==> config.mk <==
export PLATFORM = ihp-sg13g2
export DESIGN_NAME = vector_addsub_pipe
export DESIGN_NICKNAME = d
export VERILOG_FILES = /design/src/rtl/vector_alu_pkg.sv /design/src/rtl/addsub_lane.sv /design/src/rtl/vector_addsub_pipe.sv
export SDC_FILE = /design/constraint.sdc
export NUM_CORES = 1
export LEC_CHECK = 0
export BUFFER_PORTS_ARGS = -buffer_cell sg13g2_buf_2
export CAP_MARGIN = 20
export CORE_AREA = 17 17 439 442
export CTS_CLUSTER_SIZE = 7
export DETAILED_ROUTE_END_ITERATION = 10
export DIE_AREA = 0 0 456 459
export MAX_ROUTING_LAYER = Metal4
export PLACE_DENSITY_LB_ADDON = 0.1
export REMOVE_ABC_BUFFERS = 1
export SKIP_LAST_GASP = 1
export SYNTH_ARGS = -nofsm -noshare
export SYNTH_HDL_FRONTEND = slang
export SYNTH_HIERARCHICAL = 1
export SYNTH_SLANG_ARGS = --single-unit
==> constraint.sdc <==
create_clock -name clk -period 4.1 [get_ports clk]
set_input_delay 1.23 -clock clk [delete_from_list [all_inputs] [get_ports clk]]
set_output_delay 1.23 -clock clk [all_outputs]
set_load 0.02 [all_outputs]
==> src/rtl/vector_alu_pkg.sv <==
// Shared definitions for the lane-parallel add/subtract pipeline.
package vector_alu_pkg;

    // Operation select carried alongside each operand set.
    typedef enum logic [1:0] {
        MODE_ADD  = 2'b00,   // wrap-around add, flag = carry out
        MODE_SUB  = 2'b01,   // wrap-around A-B, flag = borrow
        MODE_ADDS = 2'b10,   // unsigned saturating add
        MODE_SUBS = 2'b11    // unsigned saturating subtract
    } mode_e;

    localparam int DEF_LANES  = 24;
    localparam int DEF_LANE_W = 8;
    localparam int DEF_CNT_W  = 16;

endpackage

==> src/rtl/addsub_lane.sv <==
// One independent lane: add or subtract with wrap or unsigned saturation.
// Purely combinational; the carry/borrow never leaves the lane.
module addsub_lane
    import vector_alu_pkg::*;
#(
    parameter int LANE_W = DEF_LANE_W
) (
    input  logic [LANE_W-1:0] a,
    input  logic [LANE_W-1:0] b,
    input  mode_e             mode,
    output logic [LANE_W-1:0] y,
    output logic              flag
);

    // One extra bit captures carry (add) or borrow (sub, set when a < b).
    logic [LANE_W:0] sum;
    logic [LANE_W:0] diff;

    assign sum  = {1'b0, a} + {1'b0, b};
    assign diff = {1'b0, a} - {1'b0, b};

    // Select the lane result and its carry/borrow/clamp flag.
    always_comb begin
        y    = sum[LANE_W-1:0];
        flag = sum[LANE_W];
        case (mode)
            MODE_ADD: begin
                y    = sum[LANE_W-1:0];
                flag = sum[LANE_W];
            end
            MODE_SUB: begin
                y    = diff[LANE_W-1:0];
                flag = diff[LANE_W];
            end
            MODE_ADDS: begin
                flag = sum[LANE_W];
                y    = sum[LANE_W] ? {LANE_W{1'b1}} : sum[LANE_W-1:0];
            end
            MODE_SUBS: begin
                flag = diff[LANE_W];
                y    = diff[LANE_W] ? {LANE_W{1'b0}} : diff[LANE_W-1:0];
            end
            default: begin
                y    = sum[LANE_W-1:0];
                flag = sum[LANE_W];
            end
        endcase
    end

endmodule

==> src/rtl/vector_addsub_pipe.sv <==
// Two-stage valid/ready pipeline applying addsub_lane across LANES lanes.
// S1 holds operands and mode, S2 holds lane results and flags; S2 drives
// the outputs directly. ops_done counts results accepted downstream.
module vector_addsub_pipe
    import vector_alu_pkg::*;
#(
    parameter int LANES  = DEF_LANES,
    parameter int LANE_W = DEF_LANE_W,
    parameter int CNT_W  = DEF_CNT_W
) (
    input  logic                      clk,
    input  logic                      rst,
    input  logic                      in_valid,
    output logic                      in_ready,
    input  logic [LANES*LANE_W-1:0]   op1,
    input  logic [LANES*LANE_W-1:0]   op2,
    input  logic [1:0]                mode,
    output logic                      out_valid,
    input  logic                      out_ready,
    output logic [LANES*LANE_W-1:0]   result,
    output logic [LANES-1:0]          sat_flags,
    output logic [CNT_W-1:0]          ops_done
);

    localparam int VW = LANES * LANE_W;

    logic              s1_valid;
    logic [VW-1:0]     s1_a;
    logic [VW-1:0]     s1_b;
    mode_e             s1_mode;

    logic              s2_valid;
    logic [VW-1:0]     s2_result;
    logic [LANES-1:0]  s2_flags;

    logic [VW-1:0]     lane_y;
    logic [LANES-1:0]  lane_flag;

    logic              s2_load;
    logic              accept;
    logic [CNT_W-1:0]  cnt;

    // S2 may take new contents when empty or when its result leaves now.
    // S1 can accept when empty or when its contents move into S2 now.
    assign s2_load  = !s2_valid || out_ready;
    assign in_ready = !s1_valid || s2_load;
    assign accept   = in_valid && in_ready;

    // S1 valid bit: refills on accept, empties when it advances without refill.
    always_ff @(posedge clk) begin
        if (rst) begin
            s1_valid <= 1'b0;
        end else if (in_ready) begin
            s1_valid <= in_valid;
        end
    end

    // S1 operand/mode capture; data needs no reset since s1_valid guards it.
    always_ff @(posedge clk) begin
        if (accept) begin
            s1_a    <= op1;
            s1_b    <= op2;
            s1_mode <= mode_e'(mode);
        end
    end

    genvar gi;
    generate
        for (gi = 0; gi < LANES; gi++) begin : g_lane
            addsub_lane #(
                .LANE_W (LANE_W)
            ) u_lane (
                .a    (s1_a[gi*LANE_W +: LANE_W]),
                .b    (s1_b[gi*LANE_W +: LANE_W]),
                .mode (s1_mode),
                .y    (lane_y[gi*LANE_W +: LANE_W]),
                .flag (lane_flag[gi])
            );
        end
    endgenerate

    // S2 register: loads lane results while free; held stable when stalled.
    always_ff @(posedge clk) begin
        if (rst) begin
            s2_valid  <= 1'b0;
            s2_result <= '0;
            s2_flags  <= '0;
        end else if (s2_load) begin
            s2_valid <= s1_valid;
            if (s1_valid) begin
                s2_result <= lane_y;
                s2_flags  <= lane_flag;
            end
        end
    end

    // Completed-operation counter, wraps naturally at 2^CNT_W.
    always_ff @(posedge clk) begin
        if (rst) begin
            cnt <= '0;
        end else if (s2_valid && out_ready) begin
            cnt <= cnt + 1'b1;
        end
    end

    assign out_valid = s2_valid;
    assign result    = s2_result;
    assign sat_flags = s2_flags;
    assign ops_done  = cnt;

endmodule

==> results of run 1 <==
worst min-delay path by stage:
stage / startpoint / end / slack (ns) / cells after the start
2_1_floorplan: s1_valid$_SDFFE_PP0P_ / out_valid$_SDFFE_PP0P_ / 0.28 / 2
3_3_place_gp: result[57]$_SDFFE_PP0P_ / result[57]$_SDFFE_PP0P_ / 0.29 / 2
3_5_place_dp: result[41]$_SDFFE_PP0P_ / result[41]$_SDFFE_PP0P_ / 0.29 / 2
4_1_cts: result[41]$_SDFFE_PP0P_ / result[41]$_SDFFE_PP0P_ / 0.30 / 2
5_1_grt: result[103]$_SDFFE_PP0P_ / result[103]$_SDFFE_PP0P_ / 0.31 / 2
6_report: result[41]$_SDFFE_PP0P_ / result[41]$_SDFFE_PP0P_ / 0.29 / 2
per-layer routing:
metal	part of all wire, %	vias up	routed length [um]	track usage, %
Metal4	2.3	0	4201	0
Metal1	-	21250	-	-
Metal5	0	-	0	-
Metal3	46	702	82690	18.15
Metal2	51	17790	92090	25.77
placed cells by master, fill, tap and decap left out, types with 2 or more instances in the layout:
master and instances:
nand2_1 941, buf_2 631, dfrbpq_1 620, tiehi 620
a21oi_1 415, mux2_1 412, o21ai_1 365, nor2_1 323
buf_1 311, inv_1 267, a221oi_1 240, xnor2_1 220
nand2b_1 216, nor2b_1 194, xor2_1 125, nor3_1 121
a21o_1 120, buf_16 113, nand3_1 101, and2_1 100
or2_1 97, a22oi_1 72, nand4_1 30, or3_1 27
a21oi_2 24, nor4_1 24, mux2_2 24, or4_1 24
antennanp 6, buf_4 6, and4_1 3, nand3b_1 2
cell type report:
| type | count | area [um2] | area share, % |
|---|---|---|---|
| tie | 620 | 4500 | 4.795 |
| sequential | 620 | 30370 | 32.37 |
| multi-input combinational | 4223 | 44270 | 47.17 |
| clock buffer | 114 | 5149 | 5.487 |
| timing repair buffer | 948 | 8069 | 8.598 |
| antenna | 6 | 32.66 | 0.03480 |
| inverter | 267 | 1453 | 1.549 |
through the flow:
step	setup TNS [ns]	hold WS, ns	setup WS, ns	area (um2)
floorplan	-939.51	0.2833	-2.302	80590
global placement	0	0.2867	1.121	88660
detailed placement	0	0.2892	1.127	88660
CTS	0	0.2963	1.140	93810
global route	0	0.3108	1.112	93840
finish	0	0.2911	1.151	93840
logic make-up (layout without fill, tap and decap cells):
logic type      Yosys count  in the layout
compound gates         1236           1236
xor+xnor                345            345
buf+inv                 474           1329
flops                   620            620
mux                     436            436
other cells               1            626
simple gates           2206           2206
state kept, by name (all words and copies together) (netlist names):
| signal | cells |
|---|---|
| s1_valid | 1 |
| ops_done | 16 |
| result | 192 |
| s1_b | 192 |
| sat_flags | 24 |
| s1_mode | 2 |
| s1_a | 192 |
| out_valid | 1 |
tightest hold or removal path, delay by kind of cell (launching register included):
family           cells  cell delay, ns
flip-flops           1            0.17
AND/OR/NAND/NOR      1            0.03
AO/OA/AOI/OAI        1            0.05
power by group:
part,switching [W],internal (W),total (W)
sequential,0.000509,0.00884,0.00935
combinational,0.00245,0.00202,0.00447
clock,0.00199,0.00401,0.00600
total,0.00495,0.0149,0.0198
==> summary.md, run 1 <==
| Metric | Value |
|---|---|
| Compound-Gate Fraction of Synth Area | `between 15 and 20%` |
| Syn. warnings | `27` |
| Status | `complete, but fails checks` |
| Placed insts | `between 6k and 7k` |
| Crit path max fanout | `5` |
| DRT iter0 DRCs | `slightly above 2k` |
| Tapcells | `0` |
| Post-synthesis register bit count | `620` |
| Post-synth top area cell | `dfrbpq_1` |
| Dpl hpwl | `about 150000 um` |
| Synth Cell Area | `79490 um2` |
| Synth cell types | `35` |
| Multiplexer area fraction after synthesis | `10.01%` |
| FF-to-FF End | `result[30]$_SDFFE_PP0P_` |
| Share of layout cells above drive strength 1 | `about an eighth` |
| Sequential element share of the synthesized area | `about two fifths` |
| Input/output buffers | `623` |
| Count leader, synth | `nand2_1` |
| R2R setup slack | `~2.0 ns` |
| Crit path max-delay cell type | `or2_1` |
| H-tree Lvls | `4` |
| Reg2reg path depth | `9` |
| Fin cells | `6798` |
| Synthesized area per cell | `14.95 um2` |
| Syn Inst Count | `~5.3k` |
| Die height | `459 um` |
| Pre-antenna DRT Iters | `5` |
| First-pass GRT wire length | `271900 um` |
| Critical path, cell by cell | `buf_2 -> nand2b_2 -> or2_1 -> buf_2` |
| Root Buffer | `buf_16` |
| Routed wire length per instance | `26.33 um` |
| Vias in the first global route | `40.02k` |
| Clock Skew | `just under 0.007 ns` |
| Most frequent CP cell | `buf_2` |
| Synth top cells by count | `nand2_1, dfrbpq_1, a21oi_1` |
| Critical Path AT | `around 1.7 ns` |
| GRT Overall Usage | `about 15%` |
| CTS Buffer Depth | `3` |
| Peak VDD IR | `around 4.8 mV` |
| Violated checks | `fanout limit` |
| Synth top area cells | `dfrbpq_1, mux2_1, nand2_1, a21oi_1, a221oi_1` |
| Total CTS buffers | `roughly 110` |
| Via count | `39.75k` |
| Final Util | `between 50% and 60%` |
| CP endpoint | `in_ready` |
| Latest clock arrival within the worst-skew pair | `about 0.36 ns` |
| Die area | `209300 um2` |
| Slew @ Worst Pin | `approximately 0.55 ns` |
| FP Rows | `111` |
| Synth Flop Type | `dfrbpq_1` |
| Pins Over Slew Limit | `0` |
| CP delay by family, top | `simple AND/OR/NAND/NOR gates` |
| ANT nets after route | `0` |
| Startpoint Class | `input port` |
| Setup violations, final | `0` |
| Final Hold Fails | `0` |
| Min Tclk post-route | `around 2.9 ns` |
| RSZ-0062 raised after global routing | `no` |
| # fillers | `10.24k` |
| Starting Density | `between 40% and 50%` |
| Fraction of the mapped netlist area in simple logic gates | `a little under a quarter` |
| PostCTS Resize Cnt | `0` |
| # DRC | `0` |
| PD cells | `approximately 210 nW/um2` |
| Achievable Freq | `between 0.3 and 0.4 GHz` |
| Leakage | `roughly 5700 nW` |
| Synth top area share | `a little under two fifths` |
| Crit path launch | `out_ready` |
| Main combinational cell family by area after synthesis | `simple AND/OR/NAND/NOR gates` |
| Core area | `approximately 180000 um2` |
| Largest net degree at the start of global routing | `17` |
| CP peak stage delay | `0.17 ns` |
| Total power | `just under 0.02 W` |
| Critical setup path kind | `input port to output pin` |
| Drt via density | `5.847` |
| Reg2reg start | `s1_mode[1]$_DFFE_PP_` |
| Post-CTS Hold Buffers | `0` |
| Worst Hold Class | `flop to flop` |
| Gr ovfl total | `0` |
| Period Utilization, post-route | `between 70% and 80%` |
| Max-cap violations | `0` |
| Critical path depth | `4` |
| CP bufs+invs | `2` |
| Worst endpoint required time | `2.87 ns` |
| Antenna violations before repair | `6` |
| Xor-xnor portion of the synthesized cell area | `approximately 6.3%` |
| Final WL | `roughly 180000 um` |
| Clock sinks | `620` |
| Num ports | `around 620` |
| Postcts setup bufs | `0` |
| Nets | `a little over 7k` |
| Slew headroom | `78.21%` |
| RePlAce Congestion | `0.6885` |
| Horiz. Die Dim | `456 um` |
| CTS tree | `built` |
| Clk slew on worst S/H paths | `0.02 ns` |
| Worst Setup End Kind | `output pin` |
| Area growth syn-to-layout | `18.05%` |
| Max-fanout violation count | `1` |
Note: power is estimated with default switching activity, not from simulation.
==> run 2: changes to the inputs <==
==> constraint.sdc (replaced) <==
create_clock -name clk -period 3 [get_ports clk]
set_input_delay 0.9 -clock clk [delete_from_list [all_inputs] [get_ports clk]]
set_output_delay 0.9 -clock clk [all_outputs]
set_load 0.02 [all_outputs]
==> run 2 against run 1 <==
The run still ends with fanout limit unresolved. Worst setup slack worse by 0.42 ns. Utilization is 0.13 points higher. Global-route usage fell by 0.076 points. Clock skew rose by 0.0042 ns. Worst hold slack better by 0.0010 ns. Cell count is 0.13% higher. Sequential cell count unchanged. First-iteration DRC count is 3.5% lower. Design area grew 0.24%. Power is 37% higher. Critical path depth is the same.
==> summary.md, run 2 (synthesis gave the netlist of run 1 again) <==
| Metric | Value |
|---|---|
| Share of layout cells above drive strength 1 | `12.19% (was 11.81%)` |
| Worst endpoint required time | `2.10 ns (was 2.87 ns)` |
| Register area | `30370 um2 (unchanged)` |
| Slew headroom | `79.81% (was 78.21%)` |
| Reg2reg path depth | `9 (unchanged)` |
| Input/output buffers | `623 (unchanged)` |
| First-pass GRT wire length | `270900 um (was 271900 um)` |
| Clock sinks | `620 (unchanged)` |
| Antenna violations before repair | `6 (unchanged)` |
| GRT Overall Usage | `14.84% (was 14.91%)` |
| Largest net degree at the start of global routing | `17 (unchanged)` |
| ANT nets after route | `0 (unchanged)` |
| Area growth syn-to-layout | `18.34% (was 18.05%)` |
| Root Buffer | `buf_16 (unchanged)` |
| Via count | `39.53k (was 39.75k)` |
| # DRC | `0 (unchanged)` |
| Commonest non-fill, non-tap cells in the layout | `nand2_1, buf_2, dfrbpq_1, tiehi, a21oi_1 (unchanged)` |
| Pins Over Slew Limit | `0 (unchanged)` |
| # fillers | `10.27k (was 10.24k)` |
| Num ports | `624 (unchanged)` |
| H-tree Lvls | `4 (unchanged)` |
| Gr ovfl total | `0 (unchanged)` |
| Max-cap violations | `0 (unchanged)` |
| Footprint of the multi-input gates | `44270 um2 (unchanged)` |
| Final WL | `179500 um (was 179000 um)` |
| Startpoint Class | `input port (unchanged)` |
| Worst setup margin | `0.7266 ns (was 1.151 ns)` |
| CP endpoint | `in_ready (unchanged)` |
| FP Rows | `111 (unchanged)` |
| Clock Skew | `0.01111 ns (was 0.006863 ns)` |
| Total CTS buffers | `106 (unchanged)` |
| Final Util | `53.20% (was 53.07%)` |
| CTS tree | `built (unchanged)` |
| RSZ-0062 raised after global routing | `no (unchanged)` |
| Most common cell after layout, fill and taps aside | `nand2_1 (unchanged)` |
| Nets | `7185 (was 7176)` |
| Slew @ Worst Pin | `0.5062 ns (was 0.5463 ns)` |
| Reg2reg start | `s1_a[32]$_DFFE_PP_ (was s1_mode[1]$_DFFE_PP_)` |
| Max-fanout violation count | `1 (unchanged)` |
| Final Hold Fails | `0 (unchanged)` |
| Drt via density | `5.807 (was 5.847)` |
| DRT iter0 DRCs | `1965 (was 2036)` |
| RePlAce Congestion | `0.6837 (was 0.6885)` |
| Period Utilization, post-route | `around 76%` |
| Core area | `176800 um2 (unchanged)` |
| PostCTS Resize Cnt | `0 (unchanged)` |
| FF-to-FF End | `result[38]$_SDFFE_PP0P_ (was result[30]$_SDFFE_PP0P_)` |
| Setup violations, final | `0 (unchanged)` |
| Postcts setup bufs | `0 (unchanged)` |
| Peak VDD IR | `8.019 mV (was 4.763 mV)` |
| Leakage | `5648 nW (was 5668 nW)` |
| Pre-antenna DRT Iters | `5 (unchanged)` |
| Worst Hold Class | `flop to flop (unchanged)` |
| Violated checks | `fanout limit (unchanged)` |
| Clk slew on worst S/H paths | `0.02 ns (about the same)` |
| PD cells | `288.0 nW/um2 (was 211.2 nW/um2)` |
| Worst hold slack | `0.2921 ns (was 0.2911 ns)` |
| Critical Path AT | `1.37 ns (was 1.72 ns)` |
| Die area | `209300 um2 (unchanged)` |
| Min Tclk post-route | `2.273 ns` |
| Status | `complete, but fails checks (unchanged)` |
| Critical setup path kind | `input port to output pin (unchanged)` |
| Horiz. Die Dim | `456 um (unchanged)` |
| Starting Density | `44.96% (unchanged)` |
| Achievable Freq | `about 0.44 GHz` |
| CTS Buffer Depth | `3 (unchanged)` |
| Dpl hpwl | `147400 um (was 146900 um)` |
| Routed wire length per instance | `26.37 um (was 26.33 um)` |
| DP Worst Slack | `0.5513 ns (was 1.127 ns)` |
| Post-CTS Hold Buffers | `0 (unchanged)` |
| Tapcells | `0 (unchanged)` |
| Crit path max fanout | `5 (unchanged)` |
| Latest clock arrival within the worst-skew pair | `0.36 ns (about the same)` |
| Vias in the first global route | `39.79k (was 40.02k)` |
| R2R setup slack | `0.96 ns (was 2.02 ns)` |
| Die height | `459 um (unchanged)` |
| Worst Setup End Kind | `output pin (unchanged)` |
| TNS Setup | `0 ns (unchanged)` |
| Crit path launch | `out_ready (unchanged)` |
run 2: cell count changes in the layout (fill, tap and decap cells not counted):
cell and delta:
buf_4 +2, buf_1 -18, buf_2 +18, buf_8 +7
run 2: layout make-up:
| class | instances | area share [%] |
|---|---|---|
| multi-input cells | 4223 | 47.06 |
| flip-flops and latches | 620 | 32.29 |
| repair buffers | 957 | 8.818 |
| clock buffers | 114 | 5.474 |
| tie cells | 620 | 4.783 |
| inverters | 267 | 1.545 |
| diodes | 6 | 0.03472 |
run 2: critical path: stages:
cell and delay [ns]:
buf_2 0.08, nand2b_2 0.13, or2_1 0.15, buf_2 0.12
run 2: power breakdown:
part	switching, W	internal (W)
Clock	0.00273	0.00548
Sequential	0.000685	0.0121
Combinational	0.00335	0.00277
run 2: how the worst min path moves through the flow:
stage,from,to,slack (ns),depth (start not counted)
6_report,result[57]$_SDFFE_PP0P_,result[57]$_SDFFE_PP0P_,0.29,2
5_1_grt,result[43]$_SDFFE_PP0P_,result[43]$_SDFFE_PP0P_,0.31,2
4_1_cts,result[48]$_SDFFE_PP0P_,result[48]$_SDFFE_PP0P_,0.30,2
3_5_place_dp,result[48]$_SDFFE_PP0P_,result[48]$_SDFFE_PP0P_,0.29,2
3_3_place_gp,result[84]$_SDFFE_PP0P_,result[84]$_SDFFE_PP0P_,0.29,2
2_1_floorplan,s1_valid$_SDFFE_PP0P_,out_valid$_SDFFE_PP0P_,0.28,2
run 2: layer usage:
metal | wire length [um] | up-vias | share of wire, % | GRT usage, %
Metal1 | - | 21270 | - | -
Metal2 | 91990 | 17650 | 51 | 25.25
Metal4 | 4145 | 0 | 2.3 | 0.2031
Metal5 | 0 | - | 0 | -
Metal3 | 83330 | 606 | 46 | 18.20
run 2: metrics by stage:
| step | std cells | area, um2 | total power, W |
|---|---|---|---|
| 4_1_cts | 6801 | 94040 | 0.02717 |
| 2_1_floorplan | 5730 | 80590 | 0.01766 |
| 3_5_place_dp | 6687 | 88890 | 0.01892 |
| 6_report | 6807 | 94070 | 0.02710 |
| 5_1_grt | 6807 | 94070 | 0.02831 |
| 3_3_place_gp | 6686 | 88880 | 0.01885 |
==> run 3: changes to the inputs <==
--- a/config.mk
+++ b/config.mk
@@ -5,12 +5,13 @@
 export SDC_FILE = /design/constraint.sdc
 export NUM_CORES = 1
 export LEC_CHECK = 0
+export ABC_AREA = 1
 export BUFFER_PORTS_ARGS = -buffer_cell sg13g2_buf_2
 export CAP_MARGIN = 20
-export CORE_AREA = 17 17 439 442
+export CORE_AREA = 17 17 412 415
 export CTS_CLUSTER_SIZE = 7
 export DETAILED_ROUTE_END_ITERATION = 10
-export DIE_AREA = 0 0 456 459
+export DIE_AREA = 0 0 429 432
 export MAX_ROUTING_LAYER = Metal4
 export PLACE_DENSITY_LB_ADDON = 0.1
 export REMOVE_ABC_BUFFERS = 1
==> constraint.sdc (replaced) <==
create_clock -name clk -period 2.25 [get_ports clk]
set_input_delay 0.675 -clock clk [delete_from_list [all_inputs] [get_ports clk]]
set_output_delay 0.675 -clock clk [all_outputs]
set_load 0.02 [all_outputs]
==> run 3 against run 2 <==
The flow still finishes with violations (fanout limit). Synthesized area shrank 12%. Clock power grew 33%. Clock-buffer cell count is the same. Combinational power grew 18%. Design area shrank 8.3%. Power grew 28%. Via count shrank 21%. Worst hold slack lost 0.012 ns. Cell count shrank 11%. Utilization grew 2.4 points. Global-route usage shrank 1.0 points. Register-to-register slack lost 0.63 ns. Largest power group unchanged.
==> summary.md, run 3 <==
| Metric | Value |
|---|---|
| Status | `complete, but fails checks (unchanged)` |
| Violated checks | `fanout limit (unchanged)` |
| WL Metal4 | `2032 um (was 4145 um)` |
| Clk slew on worst S/H paths | `0.02 ns (about the same)` |
| TNS Setup | `0 ns (unchanged)` |
| Compound-Gate Fraction of Synth Area | `8.170% (was 16.62%)` |
| Final WL | `146400 um (was 179500 um)` |
| DP Worst Slack | `-0.1140 ns (was 0.5513 ns)` |
| Post-synthesis register bit count | `620 (unchanged)` |
| Final Hold Fails | `0 (unchanged)` |
| Total power | `0.03481 W (was 0.02710 W)` |
| Antenna violations before repair | `6 (unchanged)` |
| Max-cap violations | `0 (unchanged)` |
| Fraction of the mapped netlist area in simple logic gates | `25.89% (was 22.76%)` |
| Input/output buffers | `623 (unchanged)` |
| Peak VDD IR | `6.229 mV (was 8.019 mV)` |
| Main combinational cell family by area after synthesis | `simple AND/OR/NAND/NOR gates (unchanged)` |
| Max-fanout violation count | `1 (unchanged)` |
| Clock Skew | `0.03285 ns (was 0.01111 ns)` |
| Count leader, synth | `dfrbpq_1 (was nand2_1)` |
| Synth Cell Area | `69730 um2 (was 79490 um2)` |
| Horiz. Die Dim | `429 um (was 456 um)` |
| Xor-xnor portion of the synthesized cell area | `6.495% (was 6.300%)` |
| Num ports | `624 (unchanged)` |
| First-pass GRT wire length | `221000 um (was 270900 um)` |
| Synth cell types | `22 (was 35)` |
| Die height | `432 um (was 459 um)` |
| Period Utilization, post-route | `about 86%` |
| Min Tclk post-route | `1.944 ns` |
| CTS Buffer Depth | `3 (unchanged)` |
| Largest net degree at the start of global routing | `17 (unchanged)` |
| Vias in the first global route | `32.50k (was 39.79k)` |
| Syn. warnings | `27 (unchanged)` |
| DRT iter0 DRCs | `1353 (was 1965)` |
| Core area | `155100 um2 (was 176800 um2)` |
| Placed insts | `5928 (was 6687)` |
| Synth top area cells | `dfrbpq_1, mux2_1, nand2_2, nand3_1, o21ai_1 (was dfrbpq_1, mux2_1, nand2_1, a21oi_1, a221oi_1)` |
| Metal2 wire length | `76040 um (was 91990 um)` |
| RePlAce Congestion | `0.7025 (was 0.6837)` |
| Synth Flop Type | `dfrbpq_1 (unchanged)` |
| Pins Over Slew Limit | `0 (unchanged)` |
| Synthesized area per cell | `15.22 um2 (was 14.95 um2)` |
| Startpoint Class | `input port (unchanged)` |
| Critical path, cell by cell | `buf_2 -> inv_1 -> nand3_1 -> nand2_1 -> buf_8 -> buf_4 -> buf_4 -> buf_1 -> mux2_1 (was buf_2 -> nand2b_2 -> or2_1 -> buf_2)` |
| PostCTS Resize Cnt | `0 (unchanged)` |
| Clock sinks | `620 (unchanged)` |
| Pre-antenna DRT Iters | `4 (was 5)` |
| FP Rows | `104 (was 111)` |
| Gr ovfl total | `0 (unchanged)` |
| Slew @ Worst Pin | `0.6408 ns (was 0.5062 ns)` |
| Total CTS buffers | `106 (unchanged)` |
| Worst Setup End Kind | `flop (was output pin)` |
| Critical setup path kind | `input port to flop (was input port to output pin)` |
| Crit path max fanout | `8 (was 5)` |
| Tapcells | `0 (unchanged)` |
| Post-CTS Hold Buffers | `0 (unchanged)` |
| ANT nets after route | `0 (unchanged)` |
| Multiplexer area fraction after synthesis | `10.04% (was 10.01%)` |
| Worst endpoint required time | `2.47 ns (was 2.10 ns)` |
| Achievable Freq | `approximately 0.51 GHz` |
| Routed wire length per instance | `24.21 um (was 26.37 um)` |
| Share of layout cells above drive strength 1 | `23.75% (was 12.19%)` |
| Dpl hpwl | `121700 um (was 147400 um)` |
| Critical Path AT | `2.17 ns (was 1.37 ns)` |
| Leakage | `4815 nW (was 5648 nW)` |
| Syn Inst Count | `4582 (was 5318)` |
| Synth top cells by count | `dfrbpq_1, nand2_2, inv_1 (was nand2_1, dfrbpq_1, a21oi_1)` |
| Worst setup margin | `0.3061 ns (was 0.7266 ns)` |
| Commonest non-fill, non-tap cells in the layout | `buf_2, dfrbpq_1, tiehi, nand2_2, inv_1 (was nand2_1, buf_2, dfrbpq_1, tiehi, a21oi_1)` |
| Via count | `31.16k (was 39.53k)` |
| Root Buffer | `buf_16 (unchanged)` |
| Synth top area share | `43.56% (was 38.21%)` |
| PD cells | `403.4 nW/um2 (was 288.0 nW/um2)` |
| # DRC | `0 (unchanged)` |
| Die area | `185300 um2 (was 209300 um2)` |
| Sequential element share of the synthesized area | `43.56% (was 38.21%)` |
| Starting Density | `44.95% (was 44.96%)` |
| CTS tree | `built (unchanged)` |
| GRT Overall Usage | `13.81% (was 14.84%)` |
| Postcts setup bufs | `0 (unchanged)` |
| Nets | `6426 (was 7185)` |
| Fin cells | `6048 (was 6807)` |
| H-tree Lvls | `4 (unchanged)` |
| Post-synth top area cell | `dfrbpq_1 (unchanged)` |
| Most frequent CP cell | `buf_4 (was buf_2)` |
| Worst Hold Class | `flop to flop (unchanged)` |
| Most common cell after layout, fill and taps aside | `buf_2 (was nand2_1)` |
| Latest clock arrival within the worst-skew pair | `0.36 ns (about the same)` |
| Setup violations, final | `0 (unchanged)` |
| CP peak stage delay | `0.41 ns (was 0.15 ns)` |
| RSZ-0062 raised after global routing | `no (unchanged)` |
| Final Util | `55.63% (was 53.20%)` |
| Slew headroom | `74.44% (was 79.81%)` |
| Wire length on Metal3 | `68360 um (was 83330 um)` |
| Crit path max-delay cell type | `nand2_1 (was or2_1)` |
| Area growth syn-to-layout | `23.74% (was 18.34%)` |
| Drt via density | `5.153 (was 5.807)` |
[run 3: worst max-delay path, delay by kind of cell]
| kind | cells | cell delay, ns |
|---|---|---|
| buffers and inverters | 6 | 0.73 |
| and+or+nand+nor | 2 | 0.55 |
| muxes | 1 | 0.20 |
[run 3: path summary, 6_finish.rpt]
| check | start | to | slack (ns) | cells after the start |
|---|---|---|---|---|
| max | out_ready | s1_a[153]$_DFFE_PP_ | 0.31 | 9 |
| min | result[165]$_SDFFE_PP0P_ | result[165]$_SDFFE_PP0P_ | 0.28 | 2 |
| max reg2reg | s1_b[73]$_DFFE_PP_ | result[79]$_SDFFE_PP0P_ | 0.33 | 19 |
| min reg2reg | result[165]$_SDFFE_PP0P_ | result[165]$_SDFFE_PP0P_ | 0.28 | 2 |
[run 3: through the flow]
stage | hold slack [ns] | instance area, um2
2_1_floorplan | 0.3199 | 72840
3_3_place_gp | 0.2739 | 81100
3_5_place_dp | 0.2777 | 81100
4_1_cts | 0.2838 | 86250
5_1_grt | 0.2964 | 86290
6_report | 0.2804 | 86290
[run 3: report_power, final]
group	total, W	internal [W]	switching [W]
combinational	0.00721	0.00322	0.00399
clock	0.0109	0.00731	0.00358
sequential	0.0167	0.0160	0.000678
[run 3: layout make-up]
cell class | instances | area [um2]
diodes | 6 | 32.66
clock buffers | 114 | 5149
fillers | 8800 | 68820
inverters | 493 | 2684
multi-input cells | 3301 | 35280
flip-flops and latches | 620 | 30370
tie cells | 620 | 4500
repair buffers | 894 | 8268
[run 3: cell families after synthesis]
group | Yosys count
AO/OA/AOI/OAI | 628
multiplexers | 386
other | 1
buffers and inverters | 660
flip-flops | 620
XOR/XNOR | 312
AND/OR/NAND/NOR | 1975
[run 3: layer usage]
| layer | up-vias | global-route usage [%] | part of all wire (%) |
|---|---|---|---|
| Metal1 | 17610 | - | - |
| Metal2 | 13250 | 23.13 | 52 |
| Metal3 | 305 | 17.37 | 47 |
| Metal4 | 0 | 0.08668 | 1.4 |
| Metal5 | - | - | 0 |
